`src/rtl/dcache_control_nway.sv`:
```
// dcache_control_nway
//   N-way set-associative write-back / write-allocate data-cache controller.
//   It sits between the CPU data port and the cacheline adaptor. It drives the
//   tag/valid/dirty/data arrays of an external datapath and updates an
//   external pseudo-LRU array.
//
// Ports
//   clk, rst             clock; asynchronous active-high reset
//   mem_read/mem_write   CPU request, held until mem_resp (a write wins if both are set)
//   mem_byte_enable256   CPU write byte mask, line-aligned
//   mem_resp             one-cycle completion pulse
//   hit/valid_out/dirty_out  per-way status of the indexed set
//   plru_victim          PLRU choice used when every way is valid
//   plru_load/plru_way   PLRU update strobe and most-recently-used way
//   load_*/set_*         one-hot array write strobes and write values
//   data_we/data_wmask   data-array write enable and byte mask
//   data_in_sel          data source: 0 = CPU, 1 = pmem line
//   pmem_addr_sel        pmem address source: 0 = CPU tag, 1 = victim tag
//   victim_way           victim way latched at the miss
//   pmem_read/pmem_write/pmem_resp  cacheline adaptor handshake
//   err_multihit         sticky flag: more than one hit bit was seen
//   hit_count/miss_count/wb_count  saturating performance counters
module dcache_control_nway #(
  parameter int unsigned WAYS       = 4,
  parameter int unsigned WAY_W      = $clog2(WAYS),
  parameter int unsigned LINE_BYTES = 32,
  parameter int unsigned CNT_W      = 32
) (
  input  logic                  clk,
  input  logic                  rst,
  input  logic                  mem_read,
  input  logic                  mem_write,
  input  logic [LINE_BYTES-1:0] mem_byte_enable256,
  output logic                  mem_resp,
  input  logic [WAYS-1:0]       hit,
  input  logic [WAYS-1:0]       valid_out,
  input  logic [WAYS-1:0]       dirty_out,
  input  logic [WAY_W-1:0]      plru_victim,
  output logic                  plru_load,
  output logic [WAY_W-1:0]      plru_way,
  output logic [WAYS-1:0]       load_tag,
  output logic [WAYS-1:0]       load_valid,
  output logic [WAYS-1:0]       set_valid,
  output logic [WAYS-1:0]       load_dirty,
  output logic [WAYS-1:0]       set_dirty,
  output logic [WAYS-1:0]       data_we,
  output logic [LINE_BYTES-1:0] data_wmask,
  output logic                  data_in_sel,
  output logic                  pmem_addr_sel,
  output logic [WAY_W-1:0]      victim_way,
  output logic                  pmem_read,
  output logic                  pmem_write,
  input  logic                  pmem_resp,
  output logic                  err_multihit,
  output logic [CNT_W-1:0]      hit_count,
  output logic [CNT_W-1:0]      miss_count,
  output logic [CNT_W-1:0]      wb_count
);

  typedef enum logic [1:0] {
    S_COMPARE,
    S_WB,
    S_FILL,
    S_REPLAY
  } state_t;

  state_t state, state_n;

  logic [WAY_W-1:0] victim_q;
  logic             req;
  logic             hit_any;
  logic             multi_hit;
  logic [WAY_W-1:0] hit_way;
  logic             hit_found;
  logic [WAY_W-1:0] miss_victim;
  logic             inv_found;
  logic             victim_dirty;
  logic [WAYS-1:0]  hit_oh;
  logic [WAYS-1:0]  victim_oh;
  logic             hit_evt;
  logic             miss_evt;
  logic             wb_evt;

  assign req       = mem_read | mem_write;
  assign hit_any   = |hit;
  // Clearing the lowest set bit leaves something only if two or more bits were set.
  assign multi_hit = (hit & (hit - WAYS'(1))) != '0;
  assign hit_oh    = WAYS'(1) << hit_way;
  assign victim_oh = WAYS'(1) << victim_q;

  assign hit_evt   = (state == S_COMPARE) && req && hit_any;
  assign miss_evt  = (state == S_COMPARE) && req && !hit_any;
  assign wb_evt    = (state == S_WB) && pmem_resp;

  assign victim_way = victim_q;

  // Lowest-index hit way; a multi-hit also resolves to the lowest index.
  always_comb begin
    hit_way   = '0;
    hit_found = 1'b0;
    for (int unsigned i = 0; i < WAYS; i++) begin
      if (hit[i] && !hit_found) begin
        hit_way   = WAY_W'(i);
        hit_found = 1'b1;
      end
    end
  end

  // Victim choice: the first invalid way, or the PLRU way when the set is full.
  always_comb begin
    miss_victim = plru_victim;
    inv_found   = 1'b0;
    for (int unsigned i = 0; i < WAYS; i++) begin
      if (!valid_out[i] && !inv_found) begin
        miss_victim = WAY_W'(i);
        inv_found   = 1'b1;
      end
    end
    victim_dirty = valid_out[miss_victim] & dirty_out[miss_victim];
  end

  always_ff @(posedge clk or posedge rst) begin
    if (rst) begin
      state <= S_COMPARE;
    end else begin
      state <= state_n;
    end
  end

  always_comb begin
    state_n       = state;
    mem_resp      = 1'b0;
    plru_load     = 1'b0;
    plru_way      = '0;
    load_tag      = '0;
    load_valid    = '0;
    set_valid     = '0;
    load_dirty    = '0;
    set_dirty     = '0;
    data_we       = '0;
    data_wmask    = '0;
    data_in_sel   = 1'b0;
    pmem_addr_sel = 1'b0;
    pmem_read     = 1'b0;
    pmem_write    = 1'b0;

    unique case (state)
      S_COMPARE: begin
        if (req) begin
          if (hit_any) begin
            mem_resp  = 1'b1;
            plru_load = 1'b1;
            plru_way  = hit_way;
            if (mem_write) begin
              data_we    = hit_oh;
              data_wmask = mem_byte_enable256;
              load_dirty = hit_oh;
              set_dirty  = hit_oh;
            end
          end else begin
            state_n = victim_dirty ? S_WB : S_FILL;
          end
        end
      end
      S_WB: begin
        pmem_write    = 1'b1;
        pmem_addr_sel = 1'b1;
        if (pmem_resp) begin
          load_dirty = victim_oh;
          state_n    = S_FILL;
        end
      end
      S_FILL: begin
        pmem_read   = 1'b1;
        data_in_sel = 1'b1;
        if (pmem_resp) begin
          data_we    = victim_oh;
          data_wmask = '1;
          load_tag   = victim_oh;
          load_valid = victim_oh;
          set_valid  = victim_oh;
          load_dirty = victim_oh;
          state_n    = S_REPLAY;
        end
      end
      S_REPLAY: begin
        state_n = S_COMPARE;
      end
      default: state_n = S_COMPARE;
    endcase

    // Outputs are decoded from state and live inputs, so reset must also
    // mask them combinationally to drop pmem strobes the instant it asserts.
    if (rst) begin
      mem_resp      = 1'b0;
      plru_load     = 1'b0;
      plru_way      = '0;
      load_tag      = '0;
      load_valid    = '0;
      set_valid     = '0;
      load_dirty    = '0;
      set_dirty     = '0;
      data_we       = '0;
      data_wmask    = '0;
      data_in_sel   = 1'b0;
      pmem_addr_sel = 1'b0;
      pmem_read     = 1'b0;
      pmem_write    = 1'b0;
    end
  end

  always_ff @(posedge clk or posedge rst) begin
    if (rst) begin
      victim_q     <= '0;
      err_multihit <= 1'b0;
      hit_count    <= '0;
      miss_count   <= '0;
      wb_count     <= '0;
    end else begin
      if (miss_evt) begin
        victim_q <= miss_victim;
      end
      if (state == S_COMPARE && req && multi_hit) begin
        err_multihit <= 1'b1;
      end
      if (hit_evt && hit_count != '1) begin
        hit_count <= hit_count + CNT_W'(1);
      end
      if (miss_evt && miss_count != '1) begin
        miss_count <= miss_count + CNT_W'(1);
      end
      if (wb_evt && wb_count != '1) begin
        wb_count <= wb_count + CNT_W'(1);
      end
    end
  end

endmodule

```
`config.mk`:
```
export PLATFORM = asap7
export DESIGN_NAME = dcache_control_nway
export DESIGN_NICKNAME = d
export VERILOG_FILES = /design/src/rtl/dcache_control_nway.sv
export SDC_FILE = /design/constraint.sdc
export NUM_CORES = 1
export LEC_CHECK = 0
export BUFFER_PORTS_ARGS = -buffer_cell BUFx2_ASAP7_75t_R
export CAP_MARGIN = 25
export CORE_MARGIN = 1.5
export CORE_UTILIZATION = 30
export CORNER = BC
export DETAILED_ROUTE_END_ITERATION = 8
export PLACE_DENSITY = 0.52
export SYNTH_ARGS = -nofsm -noshare
export SYNTH_HDL_FRONTEND = slang
export SYNTH_SLANG_ARGS = --single-unit
```
`constraint.sdc`:
```
# times in ps, capacitances in fF
create_clock -name clk -period 230 [get_ports clk]
set_clock_uncertainty 15 [all_clocks]
set_input_delay 11.5 -clock clk [delete_from_list [all_inputs] [get_ports clk]]
set_output_delay 11.5 -clock clk [all_outputs]
set_load 2 [all_outputs]
```
; ---- Yosys cells after proc, flatten, opt, wreduce, memory -nomap -nowiden
; Cells that the tools add are included.
[op_classes]
eq_ne = 10
muxes = 53
n_reduce_logical = 28
n_addsub = 4
magnitude_cmp = 1
bitwise_logic = 3
n_shift = 2
[ops]
columns = op, n
row1 = $mux 32, 5
row2 = $add 32x1->32 const B, 3
row3 = $ne 32x32->1 const B, 3
row4 = $pmux 32 s2, 1
row5 = $mux 4, 10
row6 = $mux 2, 15
row7 = $mux 1, 17
row8 = $pmux 4 s2, 2
row9 = $logic_and 1x1->1, 14
row10 = $logic_not 1->1, 9
row11 = $ne 2x2->1 const B, 4
row12 = $pmux 2 s4, 1
row13 = $shl 1x2->4 const A, 2
row14 = $and 4x4->4, 1
row15 = $bmux 1 s2, 2
row16 = $eq 2x2->1 const B, 2
row17 = $reduce_and 4->1, 1
row18 = $reduce_bool 4->1, 1
row19 = $reduce_or 4->1, 1
row20 = $sub 4x1->4 const B, 1
row21 = $lt 2x3->1 const B, 1
row22 = $eq 2x1->1 const B, 1
row23 = $logic_not 2->1, 1
row24 = $reduce_or 2->1, 1
row25 = other kinds (2), 2
[totals]
inputBits = 51
ff_bits = 101
out_inout_bits = 163
elab_cells = 107

; ---- Depth between registers and ports, before layout
; Gate-level depths: netlist (run 1).
[depth]
word_depth = 16
depth_mapped = 7
mapped_depth_nobuf = 5

; ---- Least setup slack after synthesis (run 1)
; OpenSTA, ideal clock, no wires.
[synth_path]
path_type = register to register
from = register hit_count[12]
to = register hit_count[8]
n_path_buf = 1
setup_time_ps = 14.7
stages_incl_launch_ff = 7
arrival_time_ps = 215.0
period_less_slack_ps = 244.6
t_required_ps = 200.3
slack_ps = -14.6
cell_sequence = DFFASRHQNx1 OR5x1 OR4x2 NOR3x2 BUFx3 OR2x2 XNOR2x2
[synth_via]
elab_chain_len = 2
[synth_lines]
columns = element, line
row1 = from (decl), 55  ; output logic [CNT_W-1:0] hit_count,
row2 = from (signal assigned), 227  ; hit_count <= hit_count + CNT_W'(1);
row3 = $ne 32x32->1, 226  ; if (hit_evt && hit_count != '1) begin
row4 = $logic_and 1x1->1, 226
; Every way passes these cells.
; A chain may end at the register's enable or synchronous reset.

; ---- Worst setup path after layout (run 1)
[layout_path]
from = register state[0]
to = output port data_wmask[23]
[layout_via]
elab_chain_len = 3
word_cells_on_any_way = 4
cone_classes = 1 x eq/ne / 2 x mux / 1 x reduce/logical
[layout_lines]
columns = element, line
row1 = from (decl), 67  ; state_t state, state_n;
row2 = from (signal assigned), 126  ; state <= state_n;
row3 = $eq 2x2->1 or $logic_not 2->1 (tied branches), 147  ; unique case (state)
row4 = $pmux 32 s2 (*), 147
row5 = $mux 32 (*), 194  ; if (rst) begin
row6 = to (decl), 47  ; output logic [LINE_BYTES-1:0] data_wmask,
; Mark *: on every way between the ends. The rest lies on a longest branch, timed or not.

==> results of run 1 <==
[stage by stage]
step           worst slack [ps]  total power, mW
3_3_place_gp              -4.24             1.88
6_report                  -11.0             2.41
5_1_grt                   -20.7             2.52
4_1_cts                   -10.9             2.38
2_1_floorplan             -10.9             1.47
3_5_place_dp              -6.15             1.88
[flip-flops by register name (all words and copies together) (netlist names)]
name,count
err_multihit,1
hit_count,32
miss_count,32
state,2
wb_count,32
victim_way,2
[synth_stat cells (all sizes together), types with 4 or more instances]
| master | count | area [um2] |
|---|---|---|
| AND5 | 4 | 0.467 |
| OR2 | 20 | 1.75 |
| OA211 | 20 | 2.33 |
| AND2 | 47 | 4.11 |
| OR4 | 61 | 6.24 |
| DFFASRHQN | 101 | 38.3 |
| OA21 | 8 | 0.816 |
| OR3 | 47 | 4.11 |
| AND4 | 10 | 1.02 |
| BUF | 36 | 2.86 |
| XNOR2 | 88 | 14.4 |
| NAND2 | 6 | 0.525 |
| NOR3 | 4 | 0.773 |
| NOR2 | 14 | 1.22 |
| AO21 | 41 | 3.59 |
| INV | 118 | 5.16 |
| AND3 | 16 | 1.40 |
| OR5 | 23 | 2.68 |
| OAI21 | 8 | 0.933 |
[layout by cell type (no fill, tap or decap), types with 4 or more instances in the layout]
cell and instances:
BUFx2 191, BUFx3 155, INVx1 116, DFFASRHQNx1 101, TIEHIx1 101, XNOR2x2 71, OR4x1 59, AND2x2 44
OR3x1 43, AO21x1 41, OR5x1 23, OA211x2 20, BUFx6f 20, OR2x2 19, XNOR2x1 17, NOR2x1 14
AND3x1 11, BUFx4 9, OAI21x1 8, OA21x2 8, AND4x1 7, AND3x4 5, NAND2x1 4, OR3x2 4
AND5x1 4
[cell type report]
| class | count | area [um2] |
|---|---|---|
| Clock inverter | 6 | 1.05 |
| Inverter | 118 | 5.22 |
| Fill cell | 1698 | 171 |
| Tap cell | 128 | 3.73 |
| Tie cell | 101 | 4.42 |
| Multi-Input combinational cell | 422 | 48.3 |
| Sequential cell | 101 | 38.3 |
| Timing Repair Buffer | 370 | 31.2 |
| Clock buffer | 10 | 1.09 |
[power by group]
| group | internal [mW] | switching [mW] | total [mW] |
|---|---|---|---|
| registers | 0.630 | 0.0655 | 0.695 |
| logic | 0.720 | 0.600 | 1.32 |
| clock network | 0.137 | 0.260 | 0.397 |
| total | 1.49 | 0.926 | 2.41 |
[tightest hold or removal path, cell delays in order]
cell and delay (ps):
BUFx2 11, BUFx2 14, BUFx2 14, INVx3 8, BUFx3 40
[layer usage]
metal	global-route usage	vias to the layer above	wire length, um
M2	0.170	4263	1100
M1	-	3041	-
M4	0.0234	131	202
M3	0.128	436	1130
M7	0	-	0
M5	0.0302	0	136
M6	0	0	0
[how the worst max path moves through the flow]
stage                                          start                         end  slack (ps)  cells after the start
after floorplan            hit_count[12]$_DFFE_PP0P_   hit_count[23]$_DFFE_PP0P_         -11                      6
after global placement    miss_count[15]$_DFFE_PP0P_  miss_count[28]$_DFFE_PP0P_          -4                      5
after detailed placement  miss_count[15]$_DFFE_PP0P_  miss_count[28]$_DFFE_PP0P_          -6                      5
after CTS                       state[0]$_DFFE_PP0P_                  data_we[3]         -11                      5
after global routing            state[0]$_DFFE_PP0P_              data_wmask[21]         -21                      6
final                           state[0]$_DFFE_PP0P_              data_wmask[23]         -11                      6
[kinds of logic (layout without fill, tap and decap cells)]
group / Yosys count / after routing / share of synthesized area
and+or+nand+nor: 252 / 252 / 0.260
buffers and inverters: 154 / 504 / 0.0858
AOI/OAI and AO/OA: 81 / 81 / 0.0891
other: 1 / 101 / 0.000468
adders and majority gates: 1 / 1 / 0.00140
xor gates and xnor gates: 88 / 88 / 0.154
DFF: 101 / 101 / 0.410
[timing repair]
| action | 4_1_cts | 5_1_grt |
|---|---|---|
| endpoints found under the hold margin | 109 | 0 |
| setup endpoints to repair | 92 | 104 |
| gates cloned | 4 | 1 |
| hold buffers | 23 | 0 |
| pin swaps | 60 | 31 |
| resized for setup | 55 | 40 |
| setup buffers | 13 | 18 |
==> run_results.csv, run 1 <==
group,metric,value,unit
yosys,ys_seq_area_frac,0.410,
critical_path,r2r-end,"miss_count[25]$_DFFE_PP0P_",
global_routing,gr-total-overflow,0,
yosys,synth_area,93.5,um2
clock_network,numCtsBuffers,9,
drt,dr.first_iter.drc_count,157,
critical_path,r2r.worst_path.cells,6,
power_and_ir_drop,peakVddDrop,3.59,mV
clock_network,clk_latency,53,ps
critical_path,r2r_slack,-2,ps
critical_path,cp_max_fo,16,
floorplanning,initial_core_util,0.307,
floorplanning,die_x,20.7,um
drt,num_vias,7871,
global_routing,grt_usage,0.0713,
timing,period_minus_slack,241,ps
placement,dp.cells,1183,
critical_path,crit_buf_inv,3,
critical_path,timing_worst_setup_path_type,"register to primary output",
clock_network,clock_path_buffers,2,
drt,routed_wl,2.57,mm
global_routing,grt_pass1_wl,3.92,mm
critical_path,cp.required,204,ps
yosys,synth-seq-cells,101,
power_and_ir_drop,leakagePower,85.6,nW
power_and_ir_drop,power_density,18100,mW/mm2
yosys,netlist_instances,678,
critical_path,crit_chain,"BUFx3 -> AND4x2 -> BUFx6f -> AO21x1 -> AND2x2 -> BUFx3",
layout,utilization,0.438,
floorplanning,die_y,20.7,um
yosys,ys.flop_type,"DFFASRHQNx1",
outcome,status,"finished with violations",
timing,setup_ws,-11.0,ps
timing,hold_violations,0,
drt,wl_per_cell,2.05,um
critical_path,cpMaxStageDelayCell,"DFFASRHQNx1",
timing,grt_setup_unrepaired,"true",
global_routing,grt_pass1_vias,7088,
global_routing,grt_max_degree,51,
yosys,syn_avg_cell_area,0.138,um2
layout,drive_above_1_share,0.510,
min_path,min_path_type,"input port to asynchronous set/reset pin",
drt,viasPerCell,6.27,
critical_path,r2r-start,"miss_count[15]$_DFFE_PP0P_",
timing,max_slew.worst_pin.slew,124,ps
placement,place_area,124,um2
critical_path,cp_slowest_stage_delay,46,ps
timing,relSlewSlack,0.612,
floorplanning,dieArea,426,um2
layout,final_cell_area,133,um2
placement,port_buffers,213,
critical_path,path_delay_family,"buffers and inverters",
timing,slew_viol_final,0,
timing,fin_crit_sh,1.05,
job,max-cap-violations,0,
timing,timing.fmax,4150,MHz
critical_path,crit_top_cell,"BUFx3",
yosys,yosys_warnings,1,
placement,dp_hpwl,1.99,mm
layout,antenna_cells,0,
clock_network,ctsHtreeMaxLevel,3,
outcome,violations,"setup timing",
clock_network,cts_tree,"done",
floorplanning,io_pins,214,
floorplanning,coreArea,304,um2
timing,setup_violations,38,
floorplanning,std_cell_rows,64,
yosys,synth_async_sr_flop_share,1.00,
clock_network,clk_pin_slew_worst_paths,24,ps
layout,syn_to_final_growth,42.5,%
drt,first_pass_iters,4,
timing,tns,-290,ps
yosys,ys_types,30,
critical_path,setup.worst_path.end_class,"primary output",
clock_network,clock-sinks,101,
layout,final_cell_count_no_fill,1256,
placement,gp_congestion,0.551,
critical_path,cp.arrival,214,ps
drt,ant_nets,0,
drt,drc,0,
layout,layout.nets,1174,
timing,whs,4.42,ps
clock_network,cts-root-buf,"BUFx4",
critical_path,crit_path_start_kind,"register",
No activity file was read; power rests on OpenSTA's default activity.
==> run 2, diff against run 1 <==
--- a/config.mk
+++ b/config.mk
@@ -11,7 +11,7 @@
 export CORE_UTILIZATION = 30
 export CORNER = BC
 export DETAILED_ROUTE_END_ITERATION = 8
-export PLACE_DENSITY = 0.52
+export PLACE_DENSITY_LB_ADDON = 0.25
 export SYNTH_ARGS = -nofsm -noshare
 export SYNTH_HDL_FRONTEND = slang
 export SYNTH_SLANG_ARGS = --single-unit
==> run 2 against run 1 <==
  * The flow still finishes with violations (setup timing)
  * First-iteration DRC count decreased by 5.1%
  * Largest power group unchanged
  * Fmax down 0.46%
  * Critical endpoint is now data_wmask[13]
  * Sequential power about the same
  * Sequential cell count unchanged
==> run_results.csv, run 2 (same netlist as run 1, synthesis figures left out) <==
group,metric,value,unit
outcome,status,"finished with violations",
outcome,violations,"setup timing",
layout,mostFrequentLayoutCell,"BUFx2",
floorplanning,die_x,20.7,um
drt,wl_per_cell,2.03,um
drt,ant_nets,0,
layout,largestRegisters,"hit_count x32, miss_count x32, wb_count x32",
placement,port_buffers,213,
global_routing,grt_pass1_wl,3.85,mm
power_and_ir_drop,swShare,0.375,
floorplanning,io_pins,214,
power_and_ir_drop,p_clk_frac,0.168,
power_and_ir_drop,comb_power_share,0.540,
timing,hold_violations,0,
timing,relSlewSlack,0.570,
floorplanning,die_y,20.7,um
placement,dp_hpwl,1.98,mm
drt,num_vias,7792,
critical_path,timing_worst_setup_path_type,"register to primary output",
power_and_ir_drop,power.share.sequential,0.291,
power_and_ir_drop,power,2.39,mW
power_and_ir_drop,peakVddDrop,4.07,mV
clock_network,clk_latency,51,ps
layout,final_cell_mix,"BUFx2, BUFx3, INVx1",
clock_network,cts-root-buf,"BUFx4",
global_routing,grt_usage,0.0695,
min_path,min_path_type,"input port to register",
power_and_ir_drop,leakagePower,82.8,nW
critical_path,setup.worst_path.end_class,"primary output",
critical_path,crit_top_cell,"BUFx3",
critical_path,cp_max_fo,12,
floorplanning,coreArea,304,um2
clock_network,numCtsBuffers,9,
global_routing,gr-total-overflow,0,
timing,slew_viol_final,0,
clock_network,clk_pin_slew_worst_paths,23,ps
power_and_ir_drop,intPower,1.49,mW
floorplanning,dieArea,426,um2
job,max-cap-violations,0,
critical_path,path_delay_family,"flip-flops",
drt,route.m4.wl,186,um
timing,timing.fmax,4130,MHz
timing,setup_violations,45,
critical_path,cp_slowest_stage_delay,52,ps
floorplanning,initial_core_util,0.307,
power_and_ir_drop,power.switching,897,uW
drt,drc,0,
layout,syn_to_final_growth,40.4,%
clock_network,cts_tree,"done",
drt,first_pass_iters,4,
clock_network,clock_path_buffers,2,
clock_network,clock-sinks,101,
timing,whs,5.69,ps
critical_path,cp.required,204,ps
drt,routed_wl,2.52,mm
power_and_ir_drop,power_density,18200,mW/mm2
timing,period_minus_slack,242,ps
critical_path,crit_buf_inv,3,
layout,antenna_cells,0,
layout,drive_above_1_share,0.502,
critical_path,cp.arrival,216,ps
layout,utilization,0.431,
layout,layout.nets,1159,
critical_path,cpMaxStageDelayCell,"DFFASRHQNx1",
timing,fin_crit_sh,1.05,
drt,viasPerCell,6.28,
drt,drt-m2-wl,987,um
floorplanning,std_cell_rows,64,
placement,gp_congestion,0.547,
critical_path,crit_path_start_kind,"register",
timing,max_slew.worst_pin.slew,138,ps
critical_path,crit_chain,"BUFx3 -> AND4x2 -> BUFx6f -> AO21x1 -> AND2x2 -> BUFx3",
drt,wl_m3,1.22,mm
global_routing,grt_pass1_vias,7187,
drt,dr.first_iter.drc_count,149,
timing,setup_ws,-12.1,ps
timing,grt_setup_unrepaired,"true",
clock_network,ctsHtreeMaxLevel,3,
global_routing,grt_max_degree,68,
run 2: cell types whose count changed in the layout (fill, tap and decap cells not counted), sizes merged:
cell,delta
INV,-2
BUF,-13
CKINVDC,-1
OR3,+1
run 2: worst paths after layout:
| kind | from | to | cells past startpoint | slack, ps |
|---|---|---|---|---|
| max | state[0]$_DFFE_PP0P_ | data_wmask[13] | 6 | -12 |
| min | hit[3] | err_multihit$_DFFE_PP0P_ | 5 | 6 |
| max reg2reg | hit_count[12]$_DFFE_PP0P_ | hit_count[23]$_DFFE_PP0P_ | 6 | -3 |
| min reg2reg | hit_count[31]$_DFFE_PP0P_ | hit_count[31]$_DFFE_PP0P_ | 1 | 25 |
| max in group asynchronous | rst | miss_count[29]$_DFFE_PP0P_ | 6 | 127 |
| min in group asynchronous | rst | state[1]$_DFFE_PP0P_ | 6 | 9 |
run 2: cell type report:
type / count / area [um2]
Fill cell: 1693 / 173
Multi-Input combinational cell: 423 / 48.1
Sequential cell: 101 / 38.3
Timing Repair Buffer: 354 / 29.5
Inverter: 118 / 5.19
Tie cell: 101 / 4.42
Tap cell: 128 / 3.73
Clock buffer: 13 / 1.47
Clock inverter: 3 / 0.525
run 2: worst min-delay path, stage by stage:
cell,delay [ps]
BUFx2,11
BUFx2,13
BUFx3,13
OA211x2,21
OR2x2,15
run 2: timing repair:
action	CTS	global route
gates resized for setup	57	27
pin swaps	22	20
hold buffers	22	0
cloned	2	4
endpoints found under the setup margin	78	96
hold endpoints to repair	54	0
setup buffers	6	8
run 2: power groups by stage:
| stage | combinational (mW) | sequential (mW) | clock [mW] |
|---|---|---|---|
| 5_1_grt | 1.35 | 0.702 | 0.429 |
| 2_1_floorplan | 0.711 | 0.755 | 0 |
| 3_3_place_gp | 1.17 | 0.714 | 0 |
| 3_5_place_dp | 1.17 | 0.715 | 0 |
| 4_1_cts | 1.25 | 0.696 | 0.411 |
| 6_report | 1.29 | 0.696 | 0.402 |
run 2: stage by stage:
step	setup WS, ps	cells	instance area [um2]	TNS, ps
floorplan	-10.9	778	98.5	-213
global placement	-0.272	1183	124	-0.359
detailed placement	-1.99	1183	124	-9.39
CTS	-14.9	1229	129	-479
global route	-22.9	1241	131	-853
finish	-12.1	1241	131	-379
run 2: per-layer routing:
| metal | vias to the layer above | global-route usage | share of wire |
|---|---|---|---|
| M6 | 0 | 0 | 0 |
| M3 | 410 | 0.138 | 0.48 |
| M7 | - | 0 | 0 |
| M4 | 136 | 0.0220 | 0.074 |
| M1 | 3013 | - | - |
| M2 | 4233 | 0.155 | 0.39 |
| M5 | 0 | 0.0252 | 0.052 |
==> run 3, diff against run 2 <==
--- a/config.mk
+++ b/config.mk
@@ -7,6 +7,7 @@
 export LEC_CHECK = 0
 export BUFFER_PORTS_ARGS = -buffer_cell BUFx2_ASAP7_75t_R
 export CAP_MARGIN = 25
+export CORE_ASPECT_RATIO = 0.7
 export CORE_MARGIN = 1.5
 export CORE_UTILIZATION = 30
 export CORNER = BC
==> run 3 against run 2 <==
  * The flow still finishes with violations (setup timing)
  * Final area down 0.63%
  * Global-route usage up 0.44 points
  * Via count up 2.9%
  * Count of clock-buffer cells in the layout down 3
  * Wire length up 5.9%
  * Largest cell class unchanged
==> run_results.csv, run 3 (same netlist as run 1, synthesis figures left out) <==
group,metric,value,unit
layout,syn_to_final_growth,39.5,%
timing,fin_crit_sh,1.04,
drt,wl_per_cell,2.19,um
clock_network,numCtsBuffers,9,
power_and_ir_drop,power_density,18000,mW/mm2
critical_path,cpMaxStageDelayCell,"DFFASRHQNx1",
floorplanning,std_cell_rows,54,
critical_path,cp_slowest_stage_delay,47,ps
placement,dp_hpwl,2.08,mm
critical_path,r2r.worst_path.cells,5,
drt,ant_nets,0,
clock_network,clk_latency,52,ps
drt,routed_wl,2.67,mm
floorplanning,dieArea,428,um2
global_routing,grt_pass1_vias,7256,
global_routing,grt_pass1_wl,4.07,mm
clock_network,clock-sinks,101,
layout,utilization,0.425,
timing,setup_ws,-8.36,ps
floorplanning,initial_core_util,0.304,
min_path,hold_depth,5,
power_and_ir_drop,peakVddDrop,7.44,mV
critical_path,setup.worst_path.end_class,"primary output",
critical_path,crit_path_start_kind,"register",
timing,relSlewSlack,0.615,
timing,period_minus_slack,238,ps
critical_path,crit_chain,"BUFx3 -> AND4x2 -> BUFx6f -> AO21x1 -> AND2x2 -> BUFx3",
job,max-cap-violations,0,
drt,route.m4.wl,276,um
layout,antenna_cells,0,
floorplanning,io_pins,214,
outcome,violations,"setup timing",
critical_path,cp.arrival,212,ps
layout,final_cell_area,130,um2
drt,wl_m3,1.17,mm
floorplanning,die_x,24.1,um
outcome,status,"finished with violations",
power_and_ir_drop,leakagePower,82.2,nW
critical_path,timing_worst_setup_path_type,"register to primary output",
global_routing,grt_max_degree,64,
layout,drive_above_1_share,0.501,
drt,first_pass_iters,4,
min_path,hold_path_end,"state[1]$_DFFE_PP0P_",
timing,grt_setup_unrepaired,"true",
timing,timing.fmax,4200,MHz
layout,mostFrequentLayoutCell,"BUFx2",
critical_path,cp.required,204,ps
timing,setup_violations,60,
drt,num_vias,8019,
clock_network,ctsHtreeMaxLevel,3,
drt,viasPerCell,6.57,
clock_network,clock_path_buffers,2,
clock_network,cts_tree,"done",
timing,max_slew.worst_pin.slew,123,ps
timing,slew_viol_final,0,
placement,port_buffers,213,
critical_path,r2r_slack,-4,ps
timing,hold_violations,0,
drt,dr.first_iter.drc_count,164,
placement,gp_congestion,0.547,
layout,final_cell_mix,"BUFx2, BUFx3, INVx1",
layout,layout.nets,1159,
critical_path,crit_top_cell,"BUFx3",
timing,whs,8.46,ps
floorplanning,die_y,17.8,um
layout,largestRegisters,"hit_count x32, miss_count x32, wb_count x32",
global_routing,grt_usage,0.0739,
layout,num-fill-cells,1602,
min_path,hold_path.startpoint,"mem_write",
clock_network,clk_pin_slew_worst_paths,21,ps
power_and_ir_drop,power,2.35,mW
drt,drc,0,
clock_network,cts-root-buf,"BUFx4",
floorplanning,coreArea,307,um2
drt,drt-m2-wl,1.13,mm
critical_path,r2r-start,"miss_count[15]$_DFFE_PP0P_",
min_path,min_path_type,"input port to register",
global_routing,gr-total-overflow,0,
critical_path,r2r-end,"miss_count[28]$_DFFE_PP0P_",
placement,pre_cts_ws,-8.21,ps
critical_path,cp_max_fo,16,
placement,place_area,123,um2
==> run 3: repair_timing <==
item                       in CTS  in global routing
hold buffers                   24                  0
setup endpoints to repair      91                113
pin swaps                      22                 56
cloned                          4                  0
setup buffers                  10                  2
resized for setup              59                 14
hold endpoints to repair       72                  0
==> run 3: per-stage QoR <==
| stage | setup TNS [ps] | cells |
|---|---|---|
| final | -281 | 1220 |
| after global placement | -9.89 | 1164 |
| after global routing | -845 | 1220 |
| after detailed placement | -35.7 | 1164 |
| after floorplan | -213 | 778 |
| after CTS | -376 | 1217 |
==> run 3: worst max-delay path by stage <==
stage                                     startpoint                    endpoint  slack [ps]  cells past startpoint
after global placement    miss_count[10]$_DFFE_PP0P_  miss_count[16]$_DFFE_PP0P_          -5                      5
after detailed placement   miss_count[2]$_DFFE_PP0P_  miss_count[16]$_DFFE_PP0P_          -8                      5
after CTS                       state[0]$_DFFE_PP0P_              data_wmask[13]         -11                      6
final                           state[0]$_DFFE_PP0P_              data_wmask[10]          -8                      6
after floorplan            hit_count[12]$_DFFE_PP0P_   hit_count[23]$_DFFE_PP0P_         -11                      6
after global routing            state[0]$_DFFE_PP0P_              data_wmask[13]         -17                      6
==> run 3: layout make-up <==
type / instances / area (um2) / area share
sequential: 101 / 38.3 / 0.294
timing repair buffer: 355 / 29.5 / 0.226
tie: 101 / 4.42 / 0.0339
inverter: 118 / 5.19 / 0.0398
clock inverter: 5 / 0.919 / 0.00705
tap: 108 / 3.15 / 0.0242
multi-input combinational: 422 / 47.9 / 0.367
clock buffer: 10 / 1.09 / 0.00839
==> run 3: routing by layer <==
layer  vias up  part of all wire  GRT usage
M1        3013                 -          -
M2        4382              0.42      0.184
M3         496              0.44      0.133
M4         128              0.10     0.0291
M5           0             0.035     0.0174
M6           0                 0          0
M7           -                 0          0
==> run 3: critical path, delay by kind of cell (launching register included) <==
family                 cells  cell delay, ps
buffers and inverters      3              51
AO/OA/AOI/OAI              1              16
AND/OR/NAND/NOR            2              44
flip-flops                 1              47
==> run 3: where the power goes <==
part           total, mW  internal, mW  leakage, nW  switching (mW)
registers          0.693         0.630         11.3          0.0636
clock network      0.377         0.132         1.23           0.245
logic               1.28         0.686         69.7           0.591
